==> src/rtl/hack_pkg.sv <==
// Shared definitions for the multi-cycle Hack CPU: FSM states, instruction
// field positions and the jump-condition decoder.
package hack_pkg;

    typedef enum logic [1:0] {
        FETCH  = 2'd0,
        MREAD  = 2'd1,
        EXEC   = 2'd2,
        MWRITE = 2'd3
    } state_t;

    localparam int A_BIT   = 12;
    localparam int ALU_HI  = 11;
    localparam int ALU_LO  = 6;
    localparam int DEST_A  = 5;
    localparam int DEST_D  = 4;
    localparam int DEST_M  = 3;
    localparam int JUMP_HI = 2;
    localparam int JUMP_LO = 0;

    localparam logic [2:0] JMP_NEVER = 3'b000;
    localparam logic [2:0] JMP_GT    = 3'b001;
    localparam logic [2:0] JMP_EQ    = 3'b010;
    localparam logic [2:0] JMP_GE    = 3'b011;
    localparam logic [2:0] JMP_LT    = 3'b100;
    localparam logic [2:0] JMP_NE    = 3'b101;
    localparam logic [2:0] JMP_LE    = 3'b110;
    localparam logic [2:0] JMP_ALWAYS = 3'b111;

    function automatic logic jump_taken(input logic [2:0] j, input logic zr, input logic ng);
        case (j)
            JMP_NEVER:  return 1'b0;
            JMP_GT:     return !ng && !zr;
            JMP_EQ:     return zr;
            JMP_GE:     return !ng;
            JMP_LT:     return ng;
            JMP_NE:     return !zr;
            JMP_LE:     return ng || zr;
            JMP_ALWAYS: return 1'b1;
            default:    return 1'b0;
        endcase
    endfunction

endpackage

==> src/rtl/hack_cpu_mc_if.sv <==
// Instruction-fetch and data-access req/ack bus between the CPU (master)
// and the instruction ROM / data RAM side (slave).
interface hack_cpu_mc_if #(
    parameter int WIDTH = 16
) ();
    localparam int ADDR_W = WIDTH - 1;

    logic              imem_req;
    logic [WIDTH-1:0]  imem_addr;
    logic [WIDTH-1:0]  imem_rdata;
    logic              imem_ack;
    logic              dmem_req;
    logic              dmem_we;
    logic [ADDR_W-1:0] dmem_addr;
    logic [WIDTH-1:0]  dmem_wdata;
    logic [WIDTH-1:0]  dmem_rdata;
    logic              dmem_ack;

    modport master (
        output imem_req, imem_addr, dmem_req, dmem_we, dmem_addr, dmem_wdata,
        input  imem_rdata, imem_ack, dmem_rdata, dmem_ack
    );

    modport slave (
        input  imem_req, imem_addr, dmem_req, dmem_we, dmem_addr, dmem_wdata,
        output imem_rdata, imem_ack, dmem_rdata, dmem_ack
    );
endinterface

==> src/rtl/hack_alu_w.sv <==
// Width-parametrised Hack ALU: zx/nx/zy/ny/f/no applied at WIDTH bits.
module hack_alu_w #(
    parameter int WIDTH = 16
) (
    input  logic signed [WIDTH-1:0] x,
    input  logic signed [WIDTH-1:0] y,
    input  logic        [5:0]       ctrl,
    output logic signed [WIDTH-1:0] out,
    output logic                    zr,
    output logic                    ng
);
    logic signed [WIDTH-1:0] xz, xn, yz, yn, fr;

    always_comb begin
        xz  = ctrl[5] ? '0 : x;
        xn  = ctrl[4] ? ~xz : xz;
        yz  = ctrl[3] ? '0 : y;
        yn  = ctrl[2] ? ~yz : yz;
        fr  = ctrl[1] ? (xn + yn) : (xn & yn);
        out = ctrl[0] ? ~fr : fr;
        zr  = (out == '0);
        ng  = out[WIDTH-1];
    end
endmodule

==> src/rtl/hack_cpu_mc.sv <==
// Multi-cycle Hack CPU with req/ack fetch and data ports. A/D update in EXEC;
// PC and the retire pulse wait for any pending data write to be acknowledged.
module hack_cpu_mc
    import hack_pkg::*;
#(
    parameter int               WIDTH        = 16,
    parameter logic [WIDTH-1:0] RESET_VECTOR = '0
) (
    input  logic             clk,
    input  logic             reset,
    hack_cpu_mc_if.master    bus,
    output logic [WIDTH-1:0] pc_out,
    output logic             retire
);
    localparam int ADDR_W = WIDTH - 1;

    state_t                  state, state_nx;
    logic                    boot;
    logic [WIDTH-1:0]        pc, ir, pc_hold, pc_seq;
    logic signed [WIDTH-1:0] a_reg, d_reg, mdr, wr_data, alu_y, alu_out;
    logic [ADDR_W-1:0]       wr_addr;
    logic                    alu_zr, alu_ng, is_c, wr_m, jmp, commit, ifire, dfire;

    assign is_c  = ir[WIDTH-1];
    assign wr_m  = is_c && ir[DEST_M];
    assign alu_y = ir[A_BIT] ? mdr : a_reg;

    hack_alu_w #(.WIDTH(WIDTH)) u_alu (
        .x    (d_reg),
        .y    (alu_y),
        .ctrl (ir[ALU_HI:ALU_LO]),
        .out  (alu_out),
        .zr   (alu_zr),
        .ng   (alu_ng)
    );

    // Jump target and write address both use A as it was before this instruction.
    assign jmp    = is_c && jump_taken(ir[JUMP_HI:JUMP_LO], alu_zr, alu_ng);
    assign pc_seq = jmp ? a_reg : pc + WIDTH'(1);

    // Acks only count while the matching request is actually being driven.
    assign ifire  = (state == FETCH) && !boot && bus.imem_ack;
    assign dfire  = ((state == MREAD) || (state == MWRITE)) && bus.dmem_ack;
    assign commit = ((state == EXEC) && !wr_m) || ((state == MWRITE) && dfire);

    always_ff @(posedge clk) begin
        if (reset) begin
            state <= FETCH;
            boot  <= 1'b1;
        end else begin
            state <= state_nx;
            boot  <= 1'b0;
        end
    end

    always_comb begin
        state_nx = state;
        case (state)
            FETCH:  if (ifire)
                        state_nx = (bus.imem_rdata[WIDTH-1] && bus.imem_rdata[A_BIT]) ? MREAD : EXEC;
            MREAD:  if (dfire) state_nx = EXEC;
            EXEC:   state_nx = wr_m ? MWRITE : FETCH;
            MWRITE: if (dfire) state_nx = FETCH;
            default: state_nx = FETCH;
        endcase
    end

    // boot holds every request low for the first cycle out of reset.
    always_comb begin
        bus.imem_req   = (state == FETCH) && !boot;
        bus.imem_addr  = pc;
        bus.dmem_req   = (state == MREAD) || (state == MWRITE);
        bus.dmem_we    = (state == MWRITE);
        bus.dmem_addr  = (state == MWRITE) ? wr_addr : a_reg[ADDR_W-1:0];
        bus.dmem_wdata = wr_data;
        pc_out         = pc;
    end

    always_ff @(posedge clk) begin
        if (reset) begin
            pc     <= RESET_VECTOR;
            a_reg  <= '0;
            d_reg  <= '0;
            ir     <= '0;
            retire <= 1'b0;
        end else begin
            retire <= commit;
            case (state)
                FETCH:  if (ifire) ir <= bus.imem_rdata;
                MREAD:  if (dfire) mdr <= bus.dmem_rdata;
                EXEC: begin
                    if (is_c) begin
                        if (ir[DEST_A]) a_reg <= alu_out;
                        if (ir[DEST_D]) d_reg <= alu_out;
                        wr_addr <= a_reg[ADDR_W-1:0];
                        wr_data <= alu_out;
                        pc_hold <= pc_seq;
                    end else begin
                        a_reg <= {1'b0, ir[WIDTH-2:0]};
                    end
                    if (commit) pc <= pc_seq;
                end
                MWRITE: if (dfire) pc <= pc_hold;
                default: ;
            endcase
        end
    end
endmodule

==> src/flat_wrapper.sv <==
// flat-port wrapper written by rule: the top's interface ports become plain ports
module hack_cpu_mc_flat import hack_pkg::*;
#(
    parameter int               WIDTH        = 16,
    parameter logic [WIDTH-1:0] RESET_VECTOR = '0
)
  (clk, reset, pc_out, retire, bus_imem_req, bus_imem_addr, bus_dmem_req, bus_dmem_we, bus_dmem_addr, bus_dmem_wdata, bus_imem_rdata, bus_imem_ack, bus_dmem_rdata, bus_dmem_ack);
  hack_cpu_mc_if #(.WIDTH(WIDTH)) bus_i ();
  input  logic clk;
  input  logic reset;
  output logic [WIDTH-1:0] pc_out;
  output logic retire;
  output wire logic [$bits(bus_i.imem_req)-1:0] bus_imem_req;
  output wire logic [$bits(bus_i.imem_addr)-1:0] bus_imem_addr;
  output wire logic [$bits(bus_i.dmem_req)-1:0] bus_dmem_req;
  output wire logic [$bits(bus_i.dmem_we)-1:0] bus_dmem_we;
  output wire logic [$bits(bus_i.dmem_addr)-1:0] bus_dmem_addr;
  output wire logic [$bits(bus_i.dmem_wdata)-1:0] bus_dmem_wdata;
  input wire logic [$bits(bus_i.imem_rdata)-1:0] bus_imem_rdata;
  input wire logic [$bits(bus_i.imem_ack)-1:0] bus_imem_ack;
  input wire logic [$bits(bus_i.dmem_rdata)-1:0] bus_dmem_rdata;
  input wire logic [$bits(bus_i.dmem_ack)-1:0] bus_dmem_ack;
  assign bus_imem_req = bus_i.imem_req;
  assign bus_imem_addr = bus_i.imem_addr;
  assign bus_dmem_req = bus_i.dmem_req;
  assign bus_dmem_we = bus_i.dmem_we;
  assign bus_dmem_addr = bus_i.dmem_addr;
  assign bus_dmem_wdata = bus_i.dmem_wdata;
  assign bus_i.imem_rdata = bus_imem_rdata;
  assign bus_i.imem_ack = bus_imem_ack;
  assign bus_i.dmem_rdata = bus_dmem_rdata;
  assign bus_i.dmem_ack = bus_dmem_ack;
  hack_cpu_mc #(.WIDTH(WIDTH), .RESET_VECTOR(RESET_VECTOR)) u_core (.clk(clk), .reset(reset), .bus(bus_i), .pc_out(pc_out), .retire(retire));
endmodule
==> config.mk <==
export PLATFORM = asap7
export DESIGN_NAME = hack_cpu_mc_flat
export DESIGN_NICKNAME = d
export VERILOG_FILES = /design/src/rtl/hack_pkg.sv /design/src/rtl/hack_cpu_mc_if.sv /design/src/rtl/hack_alu_w.sv /design/src/rtl/hack_cpu_mc.sv /design/src/flat_wrapper.sv
export SDC_FILE = /design/constraint.sdc
export NUM_CORES = 1
export LEC_CHECK = 0
export BUFFER_PORTS_ARGS = -buffer_cell BUFx4_ASAP7_75t_R
export CORE_AREA = 1 1 18.8 19
export CORNER = TC
export CTS_CLUSTER_SIZE = 14
export DETAILED_ROUTE_END_ITERATION = 16
export DIE_AREA = 0 0 19.8 20
export GPL_TIMING_DRIVEN = 0
export PLACE_DENSITY = 0.65
export SYNTH_ARGS = -nofsm -noshare
export SYNTH_HDL_FRONTEND = slang
export SYNTH_HIERARCHICAL = 1
export SYNTH_MINIMUM_KEEP_SIZE = 0
export SYNTH_SLANG_ARGS = --single-unit
==> constraint.sdc <==
# times in ps, capacitances in fF
create_clock -name clk -period 985 [get_ports clk]
set_input_delay 49.25 -clock clk [delete_from_list [all_inputs] [get_ports clk]]
set_output_delay 49.25 -clock clk [all_outputs]
set_load 5 [all_outputs]
==> key figures, run 1 <==
Worst hold path
  • Worst hold path class: in2reg

Finish
  • Most frequent cells in the layout: DFFHQNx1 (131), INVx1 (130), BUFx2 (108), NAND2x1 (108), BUFx4 (103)
  • Commonest non-fill, non-tap cell in the layout: DFFHQNx1
  • Fraction of layout cells with a size suffix above 1: approximately 44%
  • Post-Layout Inst Area: about 160 um2
  • Layout fillers: 1676
  • Area Growth Syn to Fin: 15.99%
  • Final core occ: roughly 50%
  • Final nets: 1319
  • Register area: roughly 38 um2
  • Fin cells: about 1400
  • Antenna Cells: 0
  • Multi-input gate area: 84.90 um2

Floorplan
  • Row cnt: 66
  • Total Die Area: 396.0 um2
  • Placeable Area: 316.6 um2
  • Ports: around 100
  • Die Width: slightly below 20 um
  • Initial core utilization: a little over two fifths
  • Die Span Y: approximately 20 um

Route
  • Vias: approximately 11000
  • Avg WL per Cell: approximately 2.5 um
  • Vias per Instance: 7.620
  • Routed wire length: between 3 and 4 mm
  • DRC viols: 0
  • First-pass DRT Iterations: 4
  • Antenna Nets Post-Route: 0
  • 1st-iter DRT viols: between 200 and 300

Timing
  • Final clock skew: 9.322 ps
  • Slew of the pin with the lowest slew margin: ~87 ps
  • Max_slew headroom: between 70% and 80%
  • Fmax: between 1000 and 1500 MHz
  • Fin crit share: 84.88%
  • Hold Vio Cnt, Final: 0
  • Period minus WS final: between 800 and 900 ps
  • RSZ-0062 raised after global routing: no
  • TNS Setup: 0 ps
  • Fin. max-slew vios: 0
  • Final setup viols: 0

Clock network
  • Worst-path clk slew: 15 ps
  • Inserted Clock Buffers: 17
  • Skew-Pair Late Insertion Delay: slightly below 90 ps
  • TritonCTS clock tree: done
  • Clock Sink Count: 131
  • CTS H-tree lvls: 4
  • Post-CTS setup buffers: 0
  • CTS Root Cell: BUFx4
  • Buffers from clock root to sink, at most: 2

Global route
  • GR Overflow Total: 0
  • Number of global-route vias before repair: between 9000 and 10000
  • Aggregate global-route resource usage: between 10% and 20%
  • Largest net degree at the start of global routing: 17
  • First-pass GRT wire length: about 5.3 mm

Setup path
  • Critical Path Start Type: flip-flop
  • Critical path arrival: between 900 and 1000 ps
  • WP buf/inv: 7
  • Critical path class: reg2reg
  • Crit path cell chain: BUFx2 -> BUFx2 -> OA21x2 -> INVx1 -> OR3x1 -> AO22x1 -> INVx1 -> FAx1 -> INVx1 -> AO211x2 -> AND4x1 -> AOI21x1 -> OA211x2 -> OA211x2 -> AO221x1 -> XNOR2x1 -> AOI211x1 -> AND5x2 -> AO22x1 -> AOI21x1 -> BUFx2 -> BUFx2 -> OA211x2 -> AOI21x1
  • Crit-path max cell delay: slightly below 50 ps
  • CP Capture Type: flip-flop
  • Crit path top cell by count: BUFx2
  • Req. time, crit path: ~1100 ps
  • CP max-delay cell: DFFHQNx1
  • Delay-heaviest family, CP: compound AO/OA/AOI/OAI gates
  • Critical path peak fanout: 10

Yosys
  • Synth async-reset ratio: 0%
  • Sequential share of the synthesized area: ~28%
  • Yosys synthesis warning count: 34
  • Syn Nets: around 1200
  • Seq cells post-synth: 131
  • Count of cell types in the netlist: 53
  • Synthesized area: 137.0 um2
  • Syn Inst Count: around 1100
  • Synth Flop Type: DFFHQNx1
  • Avg Synthesized Cell Area: 0.1207 um2

Flow run
  • Max cap viols: 0

Pwr
  • Power per cell area: roughly 3300 nW/um2
  • P_leak: ~160 nW
  • Peak VDD IR: ~1500 uV

Place
  • Hpwl dp: 2.765 mm
  • Placed inst area: about 150 um2
  • Inst Count DP: 1368
  • Global placer's final weighted congestion: roughly 0.61
  • I/O Buffers: 101

Run status
  • Status: finished, final reports clean
-- logic make-up (layout without fill, tap and decap cells) --
group / count (synthesis) / in the layout / synth area share [%]
AND/OR/NAND/NOR: 355 / 355 / 23.56
AO/OA/AOI/OAI: 373 / 373 / 33.30
buffers and inverters: 232 / 392 / 10.16
adder cells (fa/ha/maj): 7 / 7 / 0.7236
XOR/XNOR: 37 / 37 / 4.373
flip-flops: 131 / 131 / 27.88
-- cell usage after synthesis (3+ instances only) --
library cell	instances	area share (%)
OA33x2	3	0.32
XOR2x2	4	0.47
MAJx2	6	0.57
NAND2x1	108	6.9
OR4x1	14	1.0
OAI21x1	8	0.68
AOI21x1	59	5.0
AO211x2	20	3.4
OR3x1	48	3.1
AND2x2	90	5.7
BUFx4f	3	0.26
OA211x2	65	5.5
AOI221x1	5	0.74
AO21x1	77	4.9
OR5x1	4	0.34
AND4x1	11	0.82
AO221x1	8	0.85
XNOR2x1	4	0.51
AOI22x1	10	1.1
INVx1	130	4.1
AND3x1	35	2.2
NOR3x1	3	0.35
AOI211x1	22	2.8
BUFx2	80	4.3
BUFx6f	5	0.53
NAND3x1	3	0.35
INVx2	3	0.13
AO22x1	11	1.1
OA21x2	69	5.1
NOR2x1	24	1.5
BUFx3	5	0.32
OR2x2	10	0.64
DFFHQNx1	131	28
AO32x1	5	0.43
XNOR2x2	29	3.4
-- per-layer routing --
layer | up-vias | wire, um | GRT usage (%)
M5 | 0 | 70 | 1.923
M6 | 0 | 0 | 0
M1 | 4195 | - | -
M2 | 5978 | 1442 | 25.91
M3 | 626 | 1701 | 21.19
M7 | - | 0 | 0
M4 | 75 | 319 | 2.647
-- through the flow --
step,setup slack (ps),total power (W),hold slack (ps)
final,149.0,0.0005300,4.740
after global routing,117.2,0.0005439,0.2003
after CTS,152.9,0.0005304,0.6469
after detailed placement,154.4,0.0003632,52.23
after global placement,154.7,0.0003625,51.58
after floorplan,234.2,0.0003333,38.64
-- final cells by class --
cell class                      instances  share of cell area, %
Multi-Input combinational cell        772                  53.42
Sequential cell                       131                  24.03
Timing Repair Buffer                  128                  7.724
Buffer                                 96                  4.926
Inverter                              136                  3.835
Clock buffer                           21                  2.697
Tap cell                              132                  2.422
Clock inverter                         11                 0.9449
-- path summary, 6_finish.rpt --
kind | startpoint | endpoint | slack, ps | cells past startpoint
worst max-delay path | u_core/ir[12] | u_core/pc_hold[10] | 149 | 24
worst min-delay path | bus_imem_rdata[11] | u_core/ir[11] | 5 | 2
worst max register to register | u_core/ir[12] | u_core/pc_hold[10] | 149 | 24
worst min register to register | u_core/pc_hold[12] | u_core/pc_hold[12] | 52 | 1
-- where the power goes --
part / total [W] / internal, W / switching [W]
clock: 0.000170 / 0.0000969 / 0.0000726
sequential: 0.000206 / 0.000192 / 0.0000147
combinational: 0.000154 / 0.0000741 / 0.0000799
total: 0.000530 / 0.000363 / 0.000167
-- worst reg2reg max path: stages, from the launching register on --
cell      delay (ps)
DFFHQNx1          49
BUFx2             31
BUFx2             41
OA21x2            32
INVx1              8
OR3x1             30
AO22x1            36
INVx1             21
FAx1              27
INVx1             32
AO211x2           34
AND4x1            37
AOI21x1           26
OA211x2           48
OA211x2           36
AO221x1           36
XNOR2x1           35
AOI211x1          23
AND5x2            48
AO22x1            36
AOI21x1           21
BUFx2             38
BUFx2             40
OA211x2           42
AOI21x1           14
-- timing repair --
| item | 4_1_cts | 5_1_grt |
|---|---|---|
| hold buffers | 18 | 9 |
| gates resized for setup | 0 | 0 |
| endpoints found under the hold margin | 17 | 9 |
Power figures use the tool's default switching activity.
==> inputs of run 2 (changes only) <==
==> constraint.sdc (replaced) <==
# times in ps, capacitances in fF
create_clock -name clk -period 848 [get_ports clk]
set_input_delay 42.4 -clock clk [delete_from_list [all_inputs] [get_ports clk]]
set_output_delay 42.4 -clock clk [all_outputs]
set_load 5 [all_outputs]
==> run 2 against run 1 <==
First-iteration DRC count up 1.9%; critical endpoint unchanged; cell count up 0.49%; via count about the same; total power up 16%; clock-buffer cell count unchanged; sequential share of layout area down 0.090 points; largest cell class unchanged; final area up 0.38%; clock power up 16%; largest power group unchanged; critical path depth unchanged.
==> key figures, run 2 (synthesized netlist as in run 1, its figures left out) <==
Timing
  • Final clock skew: 8.948 ps
  • Max_slew headroom: about three quarters
  • Slew of the pin with the lowest slew margin: approximately 86 ps
  • Hold Vio Cnt, Final: 0
  • RSZ-0062 raised after global routing: no
  • Fin crit share: between 90% and 100%
  • Final worst slack: 30.47 ps
  • Fin. max-slew vios: 0
  • TNS Setup: 0 ps
  • Fmax: roughly 1200 MHz
  • Period minus WS final: a little over 800 ps
  • Final setup viols: 0

Clock network
  • Worst-path clk slew: around 16 ps
  • Buffers from clock root to sink, at most: 2
  • Inserted Clock Buffers: 17
  • TritonCTS clock tree: done
  • CTS H-tree lvls: 4
  • Clock Sink Count: 131
  • Skew-Pair Late Insertion Delay: around 87 ps
  • Post-CTS setup buffers: 0
  • CTS Root Cell: BUFx4

Floorplan
  • Total Die Area: roughly 400 um2
  • Initial core utilization: between 40% and 50%
  • Row cnt: 66
  • Die Width: about 20 um
  • Die Span Y: ~20 um
  • Ports: 103
  • Placeable Area: 316.6 um2

Finish
  • Final nets: 1326
  • Area Growth Syn to Fin: 16.43%
  • Most frequent cells in the layout: DFFHQNx1 (131), INVx1 (130), BUFx2 (111)
  • Layout fillers: about 1700
  • Fraction of layout cells with a size suffix above 1: 44.39%
  • Commonest non-fill, non-tap cell in the layout: DFFHQNx1
  • Antenna Cells: 0

Global route
  • Number of global-route vias before repair: slightly below 10000
  • Aggregate global-route resource usage: a little over a tenth
  • Largest net degree at the start of global routing: 17
  • GR Overflow Total: 0
  • First-pass GRT wire length: roughly 5.3 mm

Place
  • I/O Buffers: slightly above 100
  • Dpl ws: roughly 17 ps
  • Hpwl dp: between 2 and 3 mm
  • Global placer's final weighted congestion: 0.6116

Route
  • 1st-iter DRT viols: approximately 270
  • M4 wire length: 326 um
  • Vias: around 11000
  • Routed wire length: ~3.5 mm
  • Avg WL per Cell: between 2 and 2.5 um
  • M2 wire length: around 1.4 mm
  • Highest routed layer: M5
  • Vias per Instance: about 7.6
  • Antenna Nets Post-Route: 0
  • M3 wire len: about 1.7 mm
  • First-pass DRT Iterations: 4
  • DRC viols: 0

Worst hold path
  • Hold Crit Depth: 3
  • Hold Startpoint: bus_dmem_rdata[7]
  • Worst hold path class: in2reg
  • WHS Endpoint: u_core/mdr[7]

Run status
  • Status: finished, final reports clean

Pwr
  • P_leak: roughly 160 nW
  • Power per cell area: approximately 3900 nW/um2
  • Peak VDD IR: approximately 1700 uV

Setup path
  • Req. time, crit path: 916 ps
  • R2r setup slk: 30 ps
  • Crit path cell chain: BUFx2 -> BUFx3 -> NAND2x1 -> OA21x2 -> AND2x2 -> XNOR2x2 -> INVx1 -> FAx1 -> INVx1 -> AO211x2 -> AND4x1 -> AOI21x1 -> OA211x2 -> OA211x2 -> AO221x1 -> XNOR2x1 -> AOI211x1 -> AND5x2 -> AO22x1 -> AOI21x1 -> BUFx2 -> BUFx3 -> OA211x2 -> AOI21x1
  • Worst r2r src: u_core/ir[12]
  • Critical path peak fanout: 10
  • CP max-delay cell: AND5x2
  • Crit-path max cell delay: approximately 48 ps
  • CP Capture Type: flip-flop
  • Reg2reg end: u_core/pc_hold[10]
  • Critical Path Start Type: flip-flop
  • Critical path class: reg2reg
  • Critical path arrival: slightly below 900 ps
  • Worst r2r path cells: 24

Flow run
  • Max cap viols: 0
-- run 2: cell types whose count changed in the layout (fill, tap and decap cells not counted) --
cell    previous run  this run
BUFx2            108       111
BUFx3              5         8
BUFx4f             3         4
-- run 2: what timing repair did --
| item | CTS | global route |
|---|---|---|
| endpoints found under the hold margin | 32 | 0 |
| endpoints found under the setup margin | 0 | 19 |
| gates resized for setup | 0 | 5 |
| hold buffers | 34 | 0 |
-- run 2: layer usage --
layer  up-vias  GRT usage [%]
M1        4209              -
M2        5961          25.96
M3         627          21.26
M4          69          2.656
M5           0          1.963
M6           0              0
M7           -              0
-- run 2: worst max-delay path: cells and delay by family, from the launching register on --
kind	cells	cell delay, ps
flip-flops	1	47
buffers and inverters	6	190
adder cells (fa/ha/maj)	1	28
AND/OR/NAND/NOR	4	120
AO/OA/AOI/OAI	11	329
XOR/XNOR	2	74
-- run 2: area by class of cell --
cell class	instances	area, um2	share of cell area [%]
multi-input cells	772	84.90	53.22
flip-flops and latches	131	38.20	23.94
repair buffers	135	12.79	8.015
plain buffers	96	7.917	4.963
inverters	136	6.094	3.820
clock buffers	21	4.287	2.687
well taps	132	3.849	2.413
clock inverters	11	1.502	0.9413
-- run 2: metrics by stage --
stage	area (um2)	utilization [%]	total power [W]	std cells	hold slack (ps)
2_1_floorplan	137.0	-	0.0003871	1135	31.79
3_3_place_gp	151.2	47.75	0.0004211	1368	51.58
3_5_place_dp	151.2	47.75	0.0004218	1368	52.23
4_1_cts	159.4	50.36	0.0006173	1434	5.177
5_1_grt	159.5	50.39	0.0006324	1434	1.206
6_report	159.5	50.39	0.0006167	1434	6.801
-- run 2: power by group --
| group | switching, W | internal (W) |
|---|---|---|
| Clock | 0.0000847 | 0.000113 |
| Combinational | 0.0000931 | 0.0000866 |
| Sequential | 0.0000171 | 0.000223 |
-- run 2: worst max path at each step --
stage                             start                 end  slack (ps)  cells after the start
after global placement    u_core/ir[12]   u_core/pc_hold[9]          18                     24
after global routing      u_core/ir[12]  u_core/pc_hold[10]           1                     24
after floorplan           u_core/ir[12]  u_core/pc_hold[10]          97                     25
final                     u_core/ir[12]  u_core/pc_hold[10]          30                     24
after CTS                 u_core/ir[12]   u_core/pc_hold[9]          16                     24
after detailed placement  u_core/ir[12]  u_core/pc_hold[10]          17                     24
